[config.mk]
export PLATFORM = asap7
export DESIGN_NAME = fft_frame_loader_flat
export DESIGN_NICKNAME = d
export VERILOG_FILES = /design/src/rtl/fft_frame_loader_if.sv /design/src/rtl/fft_frame_loader.sv /design/src/flat_wrapper.sv
export SDC_FILE = /design/constraint.sdc
export NUM_CORES = 1
export LEC_CHECK = 0
export BUFFER_PORTS_ARGS = -buffer_cell BUFx2_ASAP7_75t_R
export CAP_MARGIN = 40
export CORE_ASPECT_RATIO = 0.8
export CORE_MARGIN = 1
export CORE_UTILIZATION = 58
export CORNER = TC
export CTS_BUF_LIST = BUFx16f_ASAP7_75t_R
export CTS_CLUSTER_DIAMETER = 50
export DETAILED_ROUTE_END_ITERATION = 16
export PLACE_DENSITY = 0.79
export SLEW_MARGIN = 0
export SYNTH_ARGS = -nofsm -noshare
export SYNTH_HDL_FRONTEND = slang
export SYNTH_SLANG_ARGS = --single-unit
[constraint.sdc]
# times in ps, capacitances in fF
create_clock -name clk -period 440 [get_ports clk]
set_input_delay 0 -clock clk [delete_from_list [all_inputs] [get_ports clk]]
set_output_delay 0 -clock clk [all_outputs]
set_load 1 [all_outputs]
[src/rtl/fft_frame_loader_if.sv]
// Sample-in / frame-out bundle between the audio source, the frame loader and the FFT.
// The loader side uses the slave modport.
interface fft_frame_loader_if #(
  parameter int SAMPLE_W = 18
);
  logic                       sample_valid;
  logic signed [SAMPLE_W-1:0] sample_in;
  logic                       fft_done;
  logic                       fft_start;
  logic [35:0]                frame [0:15];
  logic                       busy;
  logic                       overrun;
  logic [7:0]                 drop_cnt;

  modport master (
    output sample_valid, sample_in, fft_done,
    input  fft_start, frame, busy, overrun, drop_cnt
  );

  modport slave (
    input  sample_valid, sample_in, fft_done,
    output fft_start, frame, busy, overrun, drop_cnt
  );
endinterface

[src/rtl/fft_frame_loader.sv]
// Slides a 16-sample window over the sample stream and hands {re,im} frames to the FFT; fft_start
// pulses 2 cycles after the completing sample. Samples are never stalled: excess input while busy is counted as overrun.
module fft_frame_loader #(
  parameter int SAMPLE_W = 18,
  parameter int HOP      = 16,
  parameter int SHIFT    = 4
) (
  input logic               clk,
  input logic               reset_n,
  fft_frame_loader_if.slave bus
);
  typedef enum logic [1:0] {FILL, ARMED, BUSY} state_t;

  localparam int         LSH   = 18 - SAMPLE_W;
  localparam logic [4:0] HOP_N = 5'(HOP);

  state_t            state;
  logic [35:0]       win [0:15];
  logic [3:0]        wr_ptr;
  logic [4:0]        fill_cnt;
  logic [4:0]        hop_cnt;
  logic              done_q;
  logic signed [17:0] x_al;
  logic signed [17:0] re;
  logic              hop_full;
  logic              launch;

  // Left-align the sample, then pre-scale to leave headroom for FFT growth.
  assign x_al     = $signed(18'(bus.sample_in)) <<< LSH;
  assign re       = x_al >>> SHIFT;
  assign hop_full = (hop_cnt >= HOP_N);
  assign launch   = hop_full && ((state == ARMED) || (state == FILL && fill_cnt == 5'd16));

  always_ff @(posedge clk or negedge reset_n) begin
    if (!reset_n) begin
      state         <= FILL;
      wr_ptr        <= '0;
      fill_cnt      <= '0;
      hop_cnt       <= '0;
      done_q        <= 1'b0;
      bus.fft_start <= 1'b0;
      bus.busy      <= 1'b0;
      bus.overrun   <= 1'b0;
      bus.drop_cnt  <= '0;
      for (int k = 0; k < 16; k++) begin
        win[k]       <= '0;
        bus.frame[k] <= '0;
      end
    end else begin
      bus.fft_start <= 1'b0;
      done_q        <= bus.fft_done;

      if (bus.sample_valid) begin
        win[wr_ptr] <= {re, 18'b0};
        wr_ptr      <= wr_ptr + 4'd1;
        if (fill_cnt != 5'd16) fill_cnt <= fill_cnt + 5'd1;
      end

      // A sample arriving in the launch cycle belongs to the next hop, not this frame.
      if (launch)
        hop_cnt <= {4'b0, bus.sample_valid};
      else if (bus.sample_valid && hop_cnt != HOP_N)
        hop_cnt <= hop_cnt + 5'd1;

      if (launch) begin
        for (int k = 0; k < 16; k++)
          bus.frame[k] <= win[wr_ptr + 4'(k)];
        bus.fft_start <= 1'b1;
        bus.busy      <= 1'b1;
        state         <= BUSY;
      end else begin
        case (state)
          FILL:  if (fill_cnt == 5'd16) state <= ARMED;
          ARMED: ;
          BUSY: begin
            if (bus.fft_done && !done_q) begin
              state    <= ARMED;
              bus.busy <= 1'b0;
            end
            if (bus.sample_valid && hop_cnt == HOP_N) begin
              bus.overrun <= 1'b1;
              if (bus.drop_cnt != 8'hFF) bus.drop_cnt <= bus.drop_cnt + 8'd1;
            end
          end
          default: state <= FILL;
        endcase
      end
    end
  end
endmodule
[src/flat_wrapper.sv]
// flat-port wrapper written by rule: the top's interface ports become plain ports
module fft_frame_loader_flat 
#(
  parameter int SAMPLE_W = 18,
  parameter int HOP      = 16,
  parameter int SHIFT    = 4
)
  (clk, reset_n, bus_sample_valid, bus_sample_in, bus_fft_done, bus_fft_start, bus_frame, bus_busy, bus_overrun, bus_drop_cnt);
  fft_frame_loader_if #(.SAMPLE_W(SAMPLE_W)) bus_i ();
  input logic clk;
  input logic reset_n;
  input wire logic [$bits(bus_i.sample_valid)-1:0] bus_sample_valid;
  input wire logic [$bits(bus_i.sample_in)-1:0] bus_sample_in;
  input wire logic [$bits(bus_i.fft_done)-1:0] bus_fft_done;
  output wire logic [$bits(bus_i.fft_start)-1:0] bus_fft_start;
  output wire logic [$bits(bus_i.frame)-1:0] bus_frame;
  output wire logic [$bits(bus_i.busy)-1:0] bus_busy;
  output wire logic [$bits(bus_i.overrun)-1:0] bus_overrun;
  output wire logic [$bits(bus_i.drop_cnt)-1:0] bus_drop_cnt;
  assign bus_i.sample_valid = bus_sample_valid;
  assign bus_i.sample_in = bus_sample_in;
  assign bus_i.fft_done = bus_fft_done;
  assign bus_fft_start = bus_i.fft_start;
  assign bus_frame = {>>{bus_i.frame}};
  assign bus_busy = bus_i.busy;
  assign bus_overrun = bus_i.overrun;
  assign bus_drop_cnt = bus_i.drop_cnt;
  fft_frame_loader #(.SAMPLE_W(SAMPLE_W), .HOP(HOP), .SHIFT(SHIFT)) u_core (.clk(clk), .reset_n(reset_n), .bus(bus_i));
endmodule
==> results of run 1 <==
==> path summary, 6_finish.rpt <==
kind / from / end / slack [ps] / cells after the start
max in group asynchronous: reset_n / u_core.win[531] / 253 / 7
min: reset_n / u_core.win[90] / -0.8 / 5
max reg2reg: u_core.wr_ptr[1] / u_core.bus.frame[452] / -6 / 7
min in group clk: bus_sample_valid / u_core.wr_ptr[3] / 8 / 4
max: u_core.wr_ptr[1] / u_core.bus.frame[452] / -6 / 7
min reg2reg: u_core.bus.busy / u_core.bus.busy / 57 / 1
==> through the flow <==
| step | worst slack, ps | utilization | cell area (um^2) | TNS, ps |
|---|---|---|---|---|
| after floorplan | 120 | - | 505 | 0 |
| after global placement | 67.8 | 0.616 | 497 | 0 |
| after detailed placement | 62.6 | 0.616 | 497 | 0 |
| after CTS | 58.8 | 0.636 | 514 | 0 |
| after global routing | 15.4 | 0.636 | 514 | 0 |
| final | -5.82 | 0.636 | 514 | -12.3 |
==> critical path, stage by stage, from the launching register on <==
cell and delay [ps]:
DFFASRHQNx1 82, BUFx6f 40, BUFx24 41, AND2x2 60, AOI21x1 29, AOI211x1 33, AOI21x1 30, OA222x2 41
==> cell type report <==
type / count / area, um^2 / share of cell area
well taps: 236 / 6.88 / 0.0134
multi-input cells: 2003 / 226 / 0.439
tie cells: 764 / 33.4 / 0.0651
clock buffers: 27 / 8.66 / 0.0169
flip-flops and latches: 476 / 180 / 0.351
clock inverters: 23 / 2.60 / 0.00505
inverters: 362 / 16.0 / 0.0311
repair buffers: 483 / 39.9 / 0.0778
==> state kept, by name (all words and copies together), names as in the netlist, 2 cells and up <==
register and flops:
u_core.bus.frame 224, u_core.wr_ptr 4, u_core.hop_cnt 5, u_core.bus.drop_cnt 8, u_core.state 2, u_core.fill_cnt 5, u_core.win 224
==> what timing repair did <==
action	CTS	global route
endpoints found under the setup margin	0	0
hold buffers	69	0
endpoints found under the hold margin	513	0
==> kinds of logic (layout without fill, tap and decap cells) <==
kind of cell / after synthesis / after routing / synth area share
other: 2 / 764 / 0.000186
buffers and inverters: 1019 / 895 / 0.139
xor gates and xnor gates: 21 / 21 / 0.00714
DFF: 476 / 476 / 0.383
and+or+nand+nor: 627 / 627 / 0.117
AOI/OAI and AO/OA: 1355 / 1355 / 0.355
==> routing by layer <==
layer  routed length [um]  GRT usage  vias to the layer above
M7                      0          0                        -
M6                      7          0                        0
M5                    836     0.0586                        6
M4                   3050     0.0891                      595
M3                   6550      0.337                     4325
M2                   3720      0.378                    20000
M1                      -          -                    12600
==> cell usage in the layout (no fill, tap or decap), drive strengths merged <==
cell type  instances
TIEHI            476
NOR2             174
OA21              46
AND2             127
AND3              28
OR4                1
TIELO            288
OR3              120
OAI21              4
OR5                4
CKINVDC            3
XOR2               3
AOI21            309
AND4               3
OA222            168
AND5               2
OR2                9
NAND2            159
AO21             318
INV              382
AO221             58
AO211              2
OA211            282
BUF              510
XNOR2             18
DFFASRHQN        476
AOI211           112
AO22              56
==> power groups by stage <==
stage          Sequential (W)  Clock, W  Combinational [W]
2_1_floorplan         0.00269         0            0.00560
3_3_place_gp          0.00275         0            0.00706
3_5_place_dp          0.00275         0            0.00713
4_1_cts               0.00273  0.000931            0.00717
5_1_grt               0.00276  0.000970            0.00751
6_report              0.00273  0.000939            0.00728
==> synthesized netlist by cell type <==
master	number	area [um^2]
OA21x2	46	4.69
OA222x2	168	29.4
OA211x2	282	32.9
BUFx3	40	3.50
AND5x1	2	0.233
XNOR2x2	18	2.89
AND3x1	28	2.45
AO21x2	1	0.102
DFFASRHQNx1	476	180
OR5x1	4	0.467
XOR2x2	3	0.481
NAND2x1	159	13.9
NOR2x1	174	15.2
BUFx6f	10	1.46
OR3x1	120	10.5
BUFx4f	7	0.816
INVx1	359	15.7
INVx3	1	0.0729
OR2x2	9	0.787
AOI211x1	112	19.6
AO211x2	2	0.467
AO21x1	317	27.7
AO221x1	58	8.46
AOI21x1	309	36.0
TIELOx1	1	0.0437
AND2x2	127	11.1
TIEHIx1	1	0.0437
AND4x1	3	0.306
INVx2	2	0.117
AO22x1	56	7.35
OR4x1	1	0.102
BUFx2	600	43.7
OAI21x1	4	0.467
==> run summary, run 1 <==
Max-slew headroom = 0.126
max cap viols = 0
Setup WS post-layout = -5.82 ps
post-CTS setup buffers = 0
fraction of layout cells with a size suffix above 1 = 0.288
first-pass GRT wire length = 19.8 mm
clock skew = 13.8 ps
post-route insts no fill = 4374
Max Fclk = 2240 MHz
Pwr Total = 0.0110 W
DIE WIDTH = 33.9 um
Worst-Skew Late Latency = 89 ps
Setup crit end kind = register
Power Density = 21300 nW/um^2
P_int = 0.00563 W
largest net degree at the start of global routing = 108
flops & latches, synth = 476
H-tree depth = 1
Seq/Total Area, Yosys = 0.383
io pins = 609
crit path time final = 446 ps
Clock Tree Root = BUFx16f
YS warnings = 1
routed len/inst = 3.24 um
Setup crit start kind = register
fin nets = 4139
Yosys cell types = 33
full die area = 932 um^2
drt pass-1 iters = 5
setup violators final = 3
Overflow after GRT = 0
max-slew violation count = 0
WHS = -0.818 ps
Detail Placement HPWL = 10.8 mm
gpl congestion = 0.638
chip height = 27.5 um
Pleak = 319 nW
Detailed Route Iter0 Violations = 1269
unrepaired setup endpoints after global routing = false
vias per inst = 8.58
sw frac = 0.486
placed insts = 4255
WL final = 14.2 mm
TritonCTS clock tree = built
routed vias = 37500
Logic pwr share = 0.665
Port Buffers = 316
P&R area growth vs syn = 8.90%
Worst-path clk slew = 20 ps
crit path DAT = 509 ps
failing checks = negative hold slack, negative setup slack
antenna cell count = 0
Cell Area, Synth = 472 um^2
Inserted Clock Buffers = 27
Sw Pwr = 0.00532 W
Hold Vio Cnt, Final = 2
period utilisation layout = 1.01
Final ANT Viol Nets = 0
Max rail drop VDD = 9.95 mV
CP Data Required Time = 503 ps
row count = 94
clock share of power = 0.086
drc violations = 0
worst slew pin tran = 280 ps
Max Buffers Root-to-Sink = 3
CTS sink cnt = 476
vias in the first global route = 30900
CP Max Fanout = 107
core area = 807 um^2
Worst Hold Class = in2async
# fillers = 4198
status = complete, but fails checks
Post-Synthesis Cells = 3500
initial core utilization = 0.584
sequential share of power = 0.250
Total Routing Usage GR = 0.174
critical path type = reg2reg
syn_area_per_cell = 0.135 um^2
(Power assumes the default switching activity.)
==> inputs of run 2 (changes only) <==
--- a/config.mk
+++ b/config.mk
@@ -14,7 +14,7 @@
 export CTS_BUF_LIST = BUFx16f_ASAP7_75t_R
 export CTS_CLUSTER_DIAMETER = 50
 export DETAILED_ROUTE_END_ITERATION = 16
-export PLACE_DENSITY = 0.79
+export PLACE_DENSITY = 0.83
 export SLEW_MARGIN = 0
 export SYNTH_ARGS = -nofsm -noshare
 export SYNTH_HDL_FRONTEND = slang
==> run 2 against run 1 <==
The run ends with max-slew violations unresolved. Combinational power hardly changed. Setup slack better by 26 ps. Via count is 1.3% lower. Critical path depth is 1 lower. Count of clock-buffer cells in the layout stayed put. Fmax is 6.1% higher. Die area stayed put. Global-route usage is 0.33 points lower. Wire length is 2.5% lower. Clock skew is 4.3 ps lower. Sequential share of layout area hardly changed. Critical path type unchanged. Critical endpoint is now u_core.bus.frame[21]. Largest cell class unchanged. Highest routed layer unchanged.
==> run summary, run 2 (synthesized netlist as in run 1, its figures left out) <==
status = complete, but fails checks
failing checks = max-slew violations
max-slew violation count = 34
Max Buffers Root-to-Sink = 3
Clock Tree Root = BUFx16f
initial core utilization = 0.584
max cap viols = 0
CTS sink cnt = 476
drc violations = 0
period utilisation layout = 0.955
Max rail drop VDD = 12.0 mV
row count = 94
vias per inst = 8.47
critical path type = reg2reg
Detail Placement HPWL = 10.7 mm
commonest non-fill, non-tap cells in the layout = DFFASRHQNx1, TIEHIx1, BUFx2, INVx1, AO21x1
largest net degree at the start of global routing = 115
fin nets = 4141
full die area = 932 um^2
Critical path buffers and inverters = 1
Largest stage delay, worst path = 105 ps
cells on worst reg2reg path = 6
M4 WL = 2.94 mm
routed len/inst = 3.16 um
Power Density = 21300 nW/um^2
io pins = 609
Inserted Clock Buffers = 27
clock skew = 9.49 ps
CP Cell Sequence = AND2x2 > XNOR2x2 > BUFx6f > AOI211x1 > AOI21x1 > OA222x2
Setup crit end kind = register
Worst Hold Class = in2reg
# resized after CTS = 0
chip height = 27.5 um
post-route insts no fill = 4375
CP Data Required Time = 502 ps
critical path's slowest cell = DFFASRHQNx1
routed vias = 37000
setup tns final = 0 ps
fraction of layout cells with a size suffix above 1 = 0.288
# fillers = 4014
Total Routing Usage GR = 0.171
Pleak = 320 nW
Worst-path clk slew = 21 ps
DIE WIDTH = 33.9 um
antenna cell count = 0
Setup WS post-layout = 19.8 ps
H-tree depth = 1
Routed M3 length = 6.50 mm
Hold Vio Cnt, Final = 0
post-CTS setup buffers = 0
vias in the first global route = 31200
hold depth = 6
crit path time final = 420 ps
setup violators final = 0
Max Fclk = 2380 MHz
design area = 514 um^2
Port Buffers = 316
Detailed Route Iter0 Violations = 1281
worst slew pin tran = 376 ps
TritonCTS clock tree = built
Worst-Skew Late Latency = 86 ps
gpl congestion = 0.689
Final ANT Viol Nets = 0
Setup crit start kind = register
Place WS = 45.2 ps
CP delay by family, top = compound AO/OA/AOI/OAI gates
hold_buf cts = 66
P&R area growth vs syn = 8.94%
drt pass-1 iters = 5
WL final = 13.8 mm
Max-slew headroom = -0.176
first-pass GRT wire length = 19.5 mm
largest registers = u_core.bus.frame x224, u_core.win x224, u_core.bus.drop_cnt x8
CP Max Fanout = 56
M2 WL = 3.50 mm
crit path DAT = 482 ps
WP depth = 6
core area = 807 um^2
Overflow after GRT = 0
Cell Area, Placed = 497 um^2
unrepaired setup endpoints after global routing = false
placed insts = 4260
[run 2: changes by cell type in the layout (fill, tap and decap cells not counted), moves of 2 or more]
cell and change:
INVx6 -2, BUFx3 -3, CKINVDCx6p67 -2, BUFx24 -2, BUFx6f +10, CKINVDCx5p33 +2, INVx4 -2, INVx2 +2
BUFx2 -2
[run 2: worst paths after layout]
path                             startpoint                    to  slack (ps)
min in group asynchronous           reset_n       u_core.win[358]          21
hold reg to reg             u_core.bus.busy       u_core.bus.busy          57
setup / recovery           u_core.wr_ptr[1]  u_core.bus.frame[21]          20
max in group asynchronous           reset_n       u_core.win[315]         234
setup reg to reg           u_core.wr_ptr[1]  u_core.bus.frame[21]          20
hold / removal                 bus_fft_done         u_core.done_q           3
[run 2: layer usage]
| metal | vias to the layer above | part of all wire | global-route usage |
|---|---|---|---|
| M1 | 12600 | - | - |
| M2 | 19800 | 0.25 | 0.361 |
| M3 | 4061 | 0.47 | 0.339 |
| M4 | 648 | 0.21 | 0.0851 |
| M5 | 4 | 0.062 | 0.0612 |
| M6 | 0 | 0.00065 | 0 |
| M7 | - | 0 | 0 |
[run 2: tightest hold or removal path, cell delays in order]
cell and delay (ps):
BUFx2 15, BUFx2 17, BUFx2 18, BUFx2 17, BUFx2 17, BUFx2 20
[run 2: power by group]
group          internal (W)  total, W  switching (W)  leakage (nW)
Clock              0.000448  0.000944       0.000495          16.2
Combinational       0.00291   0.00726        0.00435           217
Sequential          0.00226   0.00273       0.000469          86.5
[run 2: metrics by stage]
stage	utilization	power (W)	hold slack (ps)
6_report	0.636	0.0109	3.26
5_1_grt	0.636	0.0112	2.39
4_1_cts	0.636	0.0108	0.661
3_5_place_dp	0.616	0.00983	1.72
3_3_place_gp	0.616	0.00974	1.77
2_1_floorplan	-	0.00829	-21.2
[run 2: layout make-up]
cell class / instances / area (um^2) / area share
Tie cell: 764 / 33.4 / 0.0650
Timing Repair Buffer: 485 / 39.9 / 0.0777
Clock inverter: 22 / 2.78 / 0.00542
Inverter: 362 / 16.0 / 0.0311
Multi-Input combinational cell: 2003 / 226 / 0.439
Sequential cell: 476 / 180 / 0.351
Clock buffer: 27 / 8.66 / 0.0169
Tap cell: 236 / 6.88 / 0.0134
